$ cat config.mk
export PLATFORM = asap7
export DESIGN_NAME = dtype_pipe
export DESIGN_NICKNAME = d
export VERILOG_FILES = /design/src/rtl/dtype_pkg.sv /design/src/rtl/dtype_stage.sv /design/src/rtl/dtype_pipe.sv
export SDC_FILE = /design/constraint.sdc
export NUM_CORES = 1
export LEC_CHECK = 0
export ABC_AREA = 1
export BUFFER_PORTS_ARGS = -buffer_cell BUFx4_ASAP7_75t_R
export CAP_MARGIN = 10
export CORE_ASPECT_RATIO = 0.8
export CORE_MARGIN = 1
export CORE_UTILIZATION = 30
export CORNER = TC
export DETAILED_ROUTE_END_ITERATION = 8
export SLEW_MARGIN = 25
export SYNTH_ARGS = -nofsm -noshare
export SYNTH_HDL_FRONTEND = slang
export SYNTH_HIERARCHICAL = 1
export SYNTH_MINIMUM_KEEP_SIZE = 0
export SYNTH_SLANG_ARGS = --single-unit
$ cat constraint.sdc
# times in ps, capacitances in fF
create_clock -name clock -period 135 [get_ports clock]
set_input_delay 33.75 -clock clock [delete_from_list [all_inputs] [get_ports clock]]
set_output_delay 33.75 -clock clock [all_outputs]
set_load 2 [all_outputs]
$ cat src/rtl/dtype_pkg.sv
// Shared constants and helpers for fixed-latency retiming pipelines (dtype_pipe and friends).
package dtype_pkg;

  localparam int unsigned DEFAULT_WIDTH = 8;
  localparam int unsigned DEFAULT_DEPTH = 4;

  // Bits needed to count 0..depth valid stages inclusive.
  function automatic int unsigned occ_width(input int unsigned depth);
    return $clog2(depth + 1);
  endfunction

endpackage

$ cat src/rtl/dtype_stage.sv
// One delay-line stage: WIDTH data bits plus a valid bit, with advance enable and valid clear.
module dtype_stage #(
  parameter int unsigned WIDTH = 8
) (
  input  logic             clock,
  input  logic             reset,
  input  logic             en,
  input  logic             clear,
  input  logic [WIDTH-1:0] d,
  input  logic             d_valid,
  output logic [WIDTH-1:0] q,
  output logic             q_valid
);

  always_ff @(posedge clock) begin
    if (reset) begin
      q       <= '0;
      q_valid <= 1'b0;
    end else begin
      // Data keeps following en during a clear; it is don't-care once invalid.
      if (en) q <= d;
      if (clear)   q_valid <= 1'b0;
      else if (en) q_valid <= d_valid;
    end
  end

endmodule

$ cat src/rtl/dtype_pipe.sv
// Parametrised D-type delay line with advance enable and valid flush.
// Define DTYPE_PIPE_COUNT_EN to add the occupancy port and counter.
module dtype_pipe
  import dtype_pkg::*;
#(
  parameter int unsigned WIDTH = DEFAULT_WIDTH,
  parameter int unsigned DEPTH = DEFAULT_DEPTH
) (
  input  logic             clock,
  input  logic             reset,
  input  logic             en,
  input  logic             flush,
  input  logic [WIDTH-1:0] d,
  input  logic             d_valid,
  output logic [WIDTH-1:0] q,
  output logic             q_valid
`ifdef DTYPE_PIPE_COUNT_EN
  ,
  output logic [occ_width(DEPTH)-1:0] occupancy
`endif
);

  logic [WIDTH-1:0] data [DEPTH];
  logic             vld  [DEPTH];

  for (genvar i = 0; i < DEPTH; i++) begin : g_stage
    if (i == 0) begin : g_head
      dtype_stage #(.WIDTH(WIDTH)) u_stage (
        .clock   (clock),
        .reset   (reset),
        .en      (en),
        .clear   (flush),
        .d       (d),
        .d_valid (d_valid),
        .q       (data[i]),
        .q_valid (vld[i])
      );
    end else begin : g_body
      dtype_stage #(.WIDTH(WIDTH)) u_stage (
        .clock   (clock),
        .reset   (reset),
        .en      (en),
        .clear   (flush),
        .d       (data[i-1]),
        .d_valid (vld[i-1]),
        .q       (data[i]),
        .q_valid (vld[i])
      );
    end
  end

  assign q       = data[DEPTH-1];
  assign q_valid = vld[DEPTH-1];

`ifdef DTYPE_PIPE_COUNT_EN
  localparam int unsigned OW = occ_width(DEPTH);

  logic [OW-1:0] count;
  logic [OW-1:0] pop;

  // Modular add/subtract is exact here: the true result always lies in 0..DEPTH.
  always_ff @(posedge clock) begin
    if (reset || flush) count <= '0;
    else if (en)        count <= count + OW'(d_valid) - OW'(vld[DEPTH-1]);
  end

  assign occupancy = count;

  always_comb begin
    pop = '0;
    for (int unsigned i = 0; i < DEPTH; i++) pop = pop + OW'(vld[i]);
  end

  always_ff @(posedge clock) begin
    if (!reset) assert (count == pop);
  end
`endif

endmodule

; ---- Word-level counts from Yosys, hierarchy flattened
; Index checks and enable logic that the tools add are counted.
[classes]
n_reduce_logical = 1
[op_table]
columns = cell, n
row1 = $reduce_or A2 Y1, 1
[word_totals]
ff_bits = 36
inputBits = 13
output_inout_bits = 9
word_cells = 9

; ---- Depth between registers and ports, before layout
; Gate-level depths: netlist of the first run.
[logic_depth]
depth_word = 1
mapped_depth = 4
ltp_nobuf = 3

; ---- Modules after synthesis
; The synthesis of the first run kept the hierarchy.
[by_module_without_submodules]
columns = mod, instances, seq_area_each_um2, area_each_um2, cells_per_inst
row1 = dtype_stage, 4, 2.624, 6.823, 50

; ---- Worst setup path before layout of the first run
; No wires, ideal clock.
[synth_path]
path_kind = register to register
from = register g_stage[3].g_body.u_stage/q_valid (netlist name)
to = register g_stage[3].g_body.u_stage.q_valid
stages_incl_launch_ff = 4
setup_time_ps = 20.6
required_ps = 114.4
n_path_buf = 0
t_arrival_ps = 91.1
synth_period_minus_slack_ps = 111.7
setup_slack_ps = 23.3
path_cell_list = DFFHQNx1 -> INVx1 -> NAND2x2 -> AOI21x1
[synth_lines]
columns = element, line
row1 = end signal: assignment, dtype_stage.sv:23  ; else if (en) q_valid <= d_valid;
row2 = end: declaration, dtype_stage.sv:12  ; output logic q_valid

; ---- Final worst setup path of the first run
[layout_path]
from = register g_stage[3].g_body.u_stage.q[1]
to = output q[1]
[layout_lines]
columns = element, line
row1 = start: declaration, dtype_stage.sv:11  ; output logic [WIDTH-1:0] q,
row2 = start signal: assignment, dtype_stage.sv:17  ; q <= '0;
row3 = start signal: assignment, dtype_stage.sv:21  ; if (en) q <= d;
row4 = end: declaration, dtype_pipe.sv:15  ; output logic [WIDTH-1:0] q,
; No word-level cell between the ends.

==> qor.yml, run 1 <==
status: "finished, violations left"
violations: "negative setup slack"
fin_crit_sh_pct: 130
clock_latency_ps: 54
cts_htree_levels: 2
drt-pass1-iter-count: 2
synth_seq_area_share_pct: 38.5
gp_congestion: 0.508
grt_pass1_vias: 1358
arrival_ps: 142
synth_warnings: 36
cap_violations: 0
rrSetupSlack_ps: -0.5
boundaryPins: 22
dp_hpwl_um: 267
grt_pass1_wl_um: 578
yosys-top-cells-count: "INVx1 (40), DFFHQNx1 (36), NOR2x1 (32), NOR2x2 (32), OAI21x1 (32)"
via_per_inst: 4.60
dieArea_um2: 133
die_y_um: 10.5
fmax_ghz: 5.68
synth_flop_cell: "DFFHQNx1"
grt_setup_unrepaired: "true"
final_util_pct: 37.0
drt_iter0_markers: 9
grt_use_total_pct: 3.33
vdd_drop_max_uv: 6610
ant_nets: 0
n_antenna_cell: 0
cts_hold_buf: 0
dieWidth_um: 12.7
drc: 0
synth_async_sr_flop_share_pct: 0
end_kind: "output pin"
overflow: 0
cts-root-buf: "BUFx4"
areaGrowthSynthToFinish_pct: 20.8
layout.nets: 255
power_density_nw_per_um2: 20800
syn_avg_cell_area_um2: 0.136
grt_max_degree: 11
crit_required_ps: 101
syn-num-nets: 213
std_cell_rows: 31
grtUsagem4_pct: 2.05
clock_path_buffers: 2
setup-tns-final_ps: -356
cts.sinks: 36
core_area_um2: 89.0
initial_core_util_pct: 30.7
vias: 1399
total_power_uw: 685
synthesis.area_um2: 27.3
hold_class: "input port to flop"
crit_type: "flop to output pin"
wirelength_um: 317
fin_skew_ps: 2.26
netlist_instances: 200
setup_slack_ps: -41.0
ys_types: 11
yosys.area.top_type: "DFFHQNx1"
worst_slew_pin_slew_ps: 42.3
startpoint_type: "flop"
routedWlPerCell_um: 1.04
grtUsagem3_pct: 5.40
netlist_top_cells_area: "DFFHQNx1 (38%), NOR2x2 (17%), OAI21x1 (14%)"
ys_ff_latch: 36
synth_most_common_cell: "INVx1"
drive_gt1_share_pct: 38.0
final.min_clock_period_ps: 176
cts_tree: "done"
finalMaxSlewViolations: 0
clkTransAtPathRegs_ps: 21
timing.hold.ws_ps: 6.56
hold_viol: 0
report.final.setup_viol: 10
busiest_layer: "M2"
synth_top_cell_area_share_pct: 38.5
relSlewSlack_pct: 86.8
leakage_uw: 0.0271
path_max_fanout: 2
io_buffers: 21
m2_usage_pct: 7.94
numCtsBuffers: 5
-- cell families (layout without fill, tap and decap cells) --
group                  count (synthesis)  in the layout  share of synthesized area [%]
AO/OA/AOI/OAI                         36             36                           15.4
buffers and inverters                 52             94                           14.1
flip-flops                            36             36                           38.5
AND/OR/NAND/NOR                       76             76                           32.1
-- flip-flops by register name, indices dropped and copies added (netlist names) --
name	flops
g_stage.g_body.u_stage/q	24
g_stage.g_body.u_stage/q_valid	3
g_stage.g_head.u_stage/q	8
g_stage.g_head.u_stage/q_valid	1
-- per-stage QoR --
| step | cells | area (um2) | worst slack (ps) |
|---|---|---|---|
| after floorplan | 200 | 27.3 | 23.3 |
| after global placement | 286 | 31.0 | -23.2 |
| after detailed placement | 286 | 31.0 | -25.1 |
| after CTS | 301 | 32.6 | -42.1 |
| after global routing | 304 | 33.0 | -46.8 |
| final | 304 | 33.0 | -41.0 |
-- final cells by class --
type	instances	area [um2]
Inverter	48	2.83
Clock buffer	7	0.744
Timing Repair Buffer	39	4.14
Fill cell	448	56.1
Sequential cell	36	10.5
Tap cell	62	1.81
Multi-Input combinational cell	112	12.9
-- path summary, 6_finish.rpt --
check / from / endpoint / depth (start not counted)
hold reg to reg: g_stage[2].g_body.u_stage/q_valid / g_stage[2].g_body.u_stage/q_valid / 3
setup reg to reg: g_stage[3].g_body.u_stage/q[1] / g_stage[3].g_body.u_stage/q[1] / 5
setup / recovery: g_stage[3].g_body.u_stage/q[1] / q[1] / 2
hold / removal: d_valid / g_stage[0].g_head.u_stage/q_valid / 3
-- power breakdown --
part | switching (uW) | internal [uW] | total, uW | leakage [uW]
Clock | 102 | 94.2 | 196 | 0.000870
Sequential | 4.88 | 334 | 339 | 0.00812
Combinational | 92.6 | 58.5 | 151 | 0.0181
Total | 199 | 486 | 685 | 0.0271
-- worst max-delay path, stage by stage, from the launching register on --
cell and delay, ps:
DFFHQNx1 51, INVx1 16, BUFx4f 21
-- repair_timing --
item                                    in CTS  in global routing
pin swaps                                    0                  0
gates cloned                                 0                  0
endpoints found under the hold margin        0                  0
resized for setup                            9                  5
setup buffers                                8                  3
endpoints found under the setup margin       9                  9
-- per-layer routing --
| metal | wire (um) | up-vias |
|---|---|---|
| M6 | 0 | 0 |
| M3 | 133 | 32 |
| M1 | - | 666 |
| M5 | 8 | 0 |
| M7 | 0 | - |
| M2 | 153 | 691 |
| M4 | 22 | 10 |
-- cells in the final DEF (no fill, tap or decap), drive strengths merged --
master   n
NAND2   12
OAI21   32
AOI21    4
NOR2    64
DFFHQN  36
BUF     46
INV     48
Note: power is estimated with default switching activity, not from simulation.
==> run 2: changes to the inputs <==
--- a/config.mk
+++ b/config.mk
@@ -5,7 +5,6 @@
 export SDC_FILE = /design/constraint.sdc
 export NUM_CORES = 1
 export LEC_CHECK = 0
-export ABC_AREA = 1
 export BUFFER_PORTS_ARGS = -buffer_cell BUFx4_ASAP7_75t_R
 export CAP_MARGIN = 10
 export CORE_ASPECT_RATIO = 0.8
==> run 2 against run 1 <==
Effect of this change: worst hold slack worse by 2.6 ps; sequential power decreased by 4%; clock power is 12% higher; the flow still finishes with violations (negative setup slack); sequential share of layout area increased by 2.4 points; largest cell class unchanged; critical endpoint is now q[0]; first-iteration DRC count rose to 5.7 times the previous value.
==> qor.yml, run 2 <==
end_kind: "output pin"
dieWidth_um: 12.4  # -2.2%
power_density_nw_per_um2: 20100  # -3.2%
overflow: 0  # unchanged
startpoint_type: "flop"
setup_slack_ps: -47.6  # -6.64 ps
violations: "negative setup slack"
fin_cells: 285  # -6.3%
ant_nets: 0  # unchanged
syn-num-nets: 205  # -3.8%
die_y_um: 10.3  # -2.1%
cp_slowest_cell: "DFFHQNx1"
clock_path_buffers: 2  # unchanged
place_ws_ps: -29.2  # -4.08 ps
netlist_top_cells_area: "DFFHQNx1 (41%), AOI21x1 (14%), OR2x4 (14%)"
grt_pass1_vias: 1438  # +5.9%
slowest_delay_ps: 59  # +8 ps
core_area_um2: 83.5  # -6.2%
vias: 1394  # -0.36%
synth_warnings: 36  # unchanged
report.final.setup_viol: 9  # -1
worst_slew_pin_slew_ps: 35.7  # -6.64 ps
syn_avg_cell_area_um2: 0.135  # -1.2%
ys_ff_latch: 36  # unchanged
hold_viol: 0  # unchanged
final.min_clock_period_ps: 183  # +6.64 ps
dp_hpwl_um: 244  # -8.6%
initial_core_util_pct: 31.0  # +0.34 points
drc: 0  # unchanged
vdd_drop_max_uv: 6480  # -2.0%
grt_pass1_wl_um: 580  # +0.35%
synth_top_cell_area_share_pct: 40.5  # +2.1 points
fmax_ghz: 5.48  # -3.6%
drt_iter0_markers: 51  # +42
grt_setup_unrepaired: "true"
gp_congestion: 0.482  # -5.1%
yosys-top-cells-count: "DFFHQNx1 (36), INVx1 (36), AOI21x1 (32), NAND2x1 (32), OR2x4 (32)"
cts_htree_levels: 2  # unchanged
largest_registers: "g_stage.g_body.u_stage/q: 24 flops, g_stage.g_head.u_stage/q: 8 flops, g_stage.g_body.u_stage/q_valid: 3 flops"
io_buffers: 21  # unchanged
total_power_uw: 618  # -9.9%
synth_seq_area_share_pct: 40.5  # +2.1 points
hold_class: "input port to flop"
crit_type: "flop to output pin"
dieArea_um2: 128  # -4.2%
fin_crit_sh_pct: 135  # +4.9 points
mostFrequentLayoutCells: "INVx1 (36), DFFHQNx1 (36), NAND2x1 (32), AOI21x1 (32), OR2x4 (32)"
cts.sinks: 36  # unchanged
areaGrowthSynthToFinish_pct: 18.5
final_area_um2: 30.7  # -6.9%
netlist_instances: 192  # -4.0%
synth_async_sr_flop_share_pct: 0  # unchanged
grt_use_total_pct: 3.67  # +0.34 points
status: "finished, violations left"
boundaryPins: 22  # unchanged
wirelength_um: 326  # +2.8%
leakage_uw: 0.0314  # +16%
cap_violations: 0  # unchanged
std_cell_rows: 30  # -3.2%
yosys.area.top_type: "DFFHQNx1"
grt_max_degree: 21  # +10
place_inst: 271  # -5.2%
via_per_inst: 4.89  # +6.3%
finalMaxSlewViolations: 0  # unchanged
setup-tns-final_ps: -403  # -47.5 ps
fin_skew_ps: 3.92  # +1.66 ps
crit_required_ps: 101  # about the same
routedWlPerCell_um: 1.14  # +9.7%
numCtsBuffers: 5  # unchanged
arrival_ps: 149  # +7 ps
placed_area_um2: 29.2  # -5.7%
largest_reg_flops: 24  # unchanged
synthesis.area_um2: 25.9  # -5.1%
clkTransAtPathRegs_ps: 34  # +13 ps
relSlewSlack_pct: 88.8  # +2.1 points
drive_gt1_share_pct: 37.8  # -0.24 points
cts-root-buf: "BUFx2"
synth_flop_cell: "DFFHQNx1"
drt-pass1-iter-count: 3  # +1
path_cells: "INVx1 > BUFx4f"
regMostFlops: "g_stage.g_body.u_stage/q"
n_antenna_cell: 0  # unchanged
cts_tree: "done"
clock_latency_ps: 53  # about the same
layout.nets: 237  # -7.1%
ys_types: 11  # unchanged
path_max_fanout: 2  # unchanged
run 2: cell types whose count changed after synthesis, sizes merged:
cell | previous run | this run
AOI211 | 0 | 4
INV | 48 | 36
BUF | 4 | 12
NOR2 | 64 | 0
OR2 | 0 | 36
OAI21 | 32 | 0
NAND2 | 12 | 36
AOI21 | 4 | 32
run 2: logic make-up (layout without fill, tap and decap cells):
group | count (synthesis) | after routing | share of synthesized area (%)
buf+inv | 48 | 81 | 13.5
flops | 36 | 36 | 40.5
compound gates | 36 | 36 | 17.1
simple gates | 72 | 72 | 28.8
run 2: critical path, delay by kind of cell, from the launching register on:
family | cells | cell delay, ps
buffers and inverters | 2 | 36
DFF | 1 | 59
run 2: final timing paths:
check / start / depth (start not counted) / slack, ps / to
worst min register to register: g_stage[0].g_head.u_stage/q[0] / 3 / 61 / g_stage[1].g_body.u_stage/q[0]
worst max-delay path: g_stage[3].g_body.u_stage/q[0] / 2 / -48 / q[0]
worst min-delay path: d[7] / 3 / 4 / g_stage[0].g_head.u_stage/q[7]
worst max register to register: g_stage[3].g_body.u_stage/q[7] / 3 / 2 / g_stage[3].g_body.u_stage/q[7]
run 2: final cells by class:
type                            instances  area (um2)
Multi-Input combinational cell        108        11.9
Sequential cell                        36        10.5
Clock buffer                            8       0.889
Tap cell                               60        1.75
Inverter                               36        1.57
Fill cell                             420        52.9
Timing Repair Buffer                   37        4.07
run 2: metrics by stage:
step,hold slack [ps],util (%)
after detailed placement,56.9,35.0
after global routing,-0.148,36.7
after global placement,56.7,35.0
after CTS,1.67,36.4
after floorplan,29.4,-
final,3.98,36.7
run 2: per-layer routing:
| metal | share of wire, % | routed length, um | track usage (%) | vias up |
|---|---|---|---|---|
| M6 | 0 | 0 | 0 | 0 |
| M3 | 45 | 148 | 6.57 | 32 |
| M4 | 6.1 | 20 | 2.19 | 21 |
| M2 | 43 | 140 | 7.32 | 710 |
| M1 | - | - | - | 631 |
| M5 | 4.9 | 16 | 2.08 | 0 |
| M7 | 0 | 0 | 0 | - |
run 2: power by group:
group / leakage [uW] / switching [uW] / internal (uW)
Combinational: 0.0224 / 37.2 / 33.9
Sequential: 0.00795 / 4.02 / 323
Clock: 0.00109 / 107 / 113
Total: 0.0314 / 148 / 469
run 2: what timing repair did:
action | 4_1_cts | 5_1_grt
setup endpoints to repair | 9 | 9
endpoints found under the hold margin | 4 | 3
setup buffers | 0 | 1
hold buffers | 2 | 3
resized for setup | 9 | 0
==> run 3: changes to the inputs <==
--- a/config.mk
+++ b/config.mk
@@ -7,11 +7,12 @@
 export LEC_CHECK = 0
 export BUFFER_PORTS_ARGS = -buffer_cell BUFx4_ASAP7_75t_R
 export CAP_MARGIN = 10
-export CORE_ASPECT_RATIO = 0.8
+export CORE_ASPECT_RATIO = 0.9
 export CORE_MARGIN = 1
 export CORE_UTILIZATION = 30
 export CORNER = TC
 export DETAILED_ROUTE_END_ITERATION = 8
+export GPL_TIMING_DRIVEN = 0
 export SLEW_MARGIN = 25
 export SYNTH_ARGS = -nofsm -noshare
 export SYNTH_HDL_FRONTEND = slang
==> run 3 against run 2 <==
Effect of this change: the flow still finishes with violations (negative setup slack); first-iteration DRC count down 73%; clock power down 25%; critical path depth unchanged; global-route usage down 0.34 points; largest power group unchanged; sequential cell count unchanged.
==> qor.yml, run 3 (synthesis gave the netlist of run 2 again) <==
layout.nets: 232  # -2.1%
cts_htree_levels: 2  # unchanged
cts_tree: "done"
worst_slew_pin_slew_ps: 56.6  # +20.9 ps
largest_registers: "g_stage.g_body.u_stage/q: 24 flops, g_stage.g_head.u_stage/q: 8 flops, g_stage.g_body.u_stage/q_valid: 3 flops"
leakage_uw: 0.0311  # -0.98%
mostFrequentLayoutCells: "INVx1 (36), DFFHQNx1 (36), NAND2x1 (32), AOI21x1 (32), OR2x4 (32)"
die_y_um: 10.8  # +4.9%
largest_reg_flops: 24  # unchanged
relSlewSlack_pct: 82.3  # -6.5 points
routedWlPerCell_um: 1.06  # -7.3%
total_power_uw: 564  # -8.7%
std_cell_rows: 32  # +6.7%
power_density_nw_per_um2: 18500  # -8.3%
report.final.setup_viol: 9  # unchanged
regMostFlops: "g_stage.g_body.u_stage/q"
overflow: 0  # unchanged
clock_path_buffers: 2  # unchanged
dieWidth_um: 11.8  # -4.8%
grt_pass1_wl_um: 547  # -5.7%
via_per_inst: 4.50  # -7.9%
crit_required_ps: 101  # about the same
drive_gt1_share_pct: 36.4  # -1.4 points
vias: 1279  # -8.2%
gp_congestion: 0.507  # +5.1%
grt_pass1_vias: 1333  # -7.3%
clkTransAtPathRegs_ps: 32  # -2 ps
grtUsagem3_pct: 5.81  # -0.76 points
vdd_drop_max_uv: 4270  # -34%
final_area_um2: 30.5  # -0.48%
reg2regPathDepth: 2  # -1
ant_nets: 0  # unchanged
boundaryPins: 22  # unchanged
cts-root-buf: "BUFx2"
grt_setup_unrepaired: "true"
setup_slack_ps: -41.0  # +6.61 ps
fin_crit_sh_pct: 130  # -4.9 points
wirelength_um: 301  # -7.7%
arrival_ps: 142  # -7 ps
core_area_um2: 84.0  # +0.52%
crit_type: "flop to output pin"
end_kind: "output pin"
final.min_clock_period_ps: 176  # -6.61 ps
final_util_pct: 36.4  # -0.36 points
m2_usage_pct: 7.31  # -0.014 points
violations: "negative setup slack"
worstHoldPathCells: 2  # -1
grt_max_degree: 11  # -48%
fin_cells: 284  # -0.35%
status: "finished, violations left"
fin_skew_ps: 4.30  # +0.385 ps
dieArea_um2: 128  # -0.14%
initial_core_util_pct: 30.8  # -0.16 points
busiest_layer: "M2"
hold_viol: 0  # unchanged
finalMaxSlewViolations: 0  # unchanged
path_max_fanout: 2  # unchanged
drt_iter0_markers: 14  # -73%
grtUsagem4_pct: 2.23  # +0.040 points
n_antenna_cell: 0  # unchanged
cap_violations: 0  # unchanged
place_inst: 275  # +1.5%
grt_use_total_pct: 3.32  # -0.34 points
drc: 0  # unchanged
hold_class: "input port to flop"
fmax_ghz: 5.68  # +3.8%
cts.sinks: 36  # unchanged
clock_latency_ps: 52  # -2 ps
cts_setup_buffers: 0  # unchanged
drt-pass1-iter-count: 2  # -1
numCtsBuffers: 5  # unchanged
areaGrowthSynthToFinish_pct: 17.9
io_buffers: 19  # -9.5%
dp_hpwl_um: 236  # -3.2%
placed_area_um2: 29.7  # +1.7%
startpoint_type: "flop"
run 3: worst max-delay path: stages (launching register included):
cell,delay [ps]
DFFHQNx1,58
INVx1,14
BUFx4f,19
run 3: area by class of cell:
class / count / area, um2
Buffer: 12 / 1.92
Tap cell: 64 / 1.87
Clock buffer: 8 / 0.627
Fill cell: 409 / 53.5
Inverter: 36 / 1.57
Timing Repair Buffer: 20 / 2.14
Multi-Input combinational cell: 108 / 11.9
Sequential cell: 36 / 10.5
run 3: worst paths after layout:
kind,startpoint,to,slack [ps]
setup / recovery,g_stage[3].g_body.u_stage/q[1],q[1],-41
hold / removal,reset,g_stage[1].g_body.u_stage/q[3],5
setup reg to reg,g_stage[0].g_head.u_stage/q_valid,g_stage[0].g_head.u_stage/q_valid,17
hold reg to reg,g_stage[1].g_body.u_stage/q[0],g_stage[2].g_body.u_stage/q[0],62
run 3: repair_timing:
item / CTS / global route
gates resized for setup: 9 / 0
endpoints found under the hold margin: 4 / 0
hold buffers: 1 / 0
gates cloned: 0 / 0
endpoints found under the setup margin: 9 / 9
run 3: metal layers:
metal,wire [um],up-vias
M1,-,621
M2,145,616
M3,117,29
M4,28,13
M5,9,0
M6,0,0
M7,0,-
run 3: metrics by stage:
step	hold slack (ps)	setup WS, ps	setup TNS, ps
2_1_floorplan	29.4	8.15	0
3_3_place_gp	57.5	2.59	0
3_5_place_dp	57.6	2.06	0
4_1_cts	3.93	-43.8	-386
5_1_grt	0.931	-52.4	-449
6_report	5.44	-41.0	-365
run 3: power by group:
part           total (uW)  switching (uW)  internal, uW
clock network         165            99.4          65.5
registers             327            4.05           323
logic                71.7            36.1          35.6
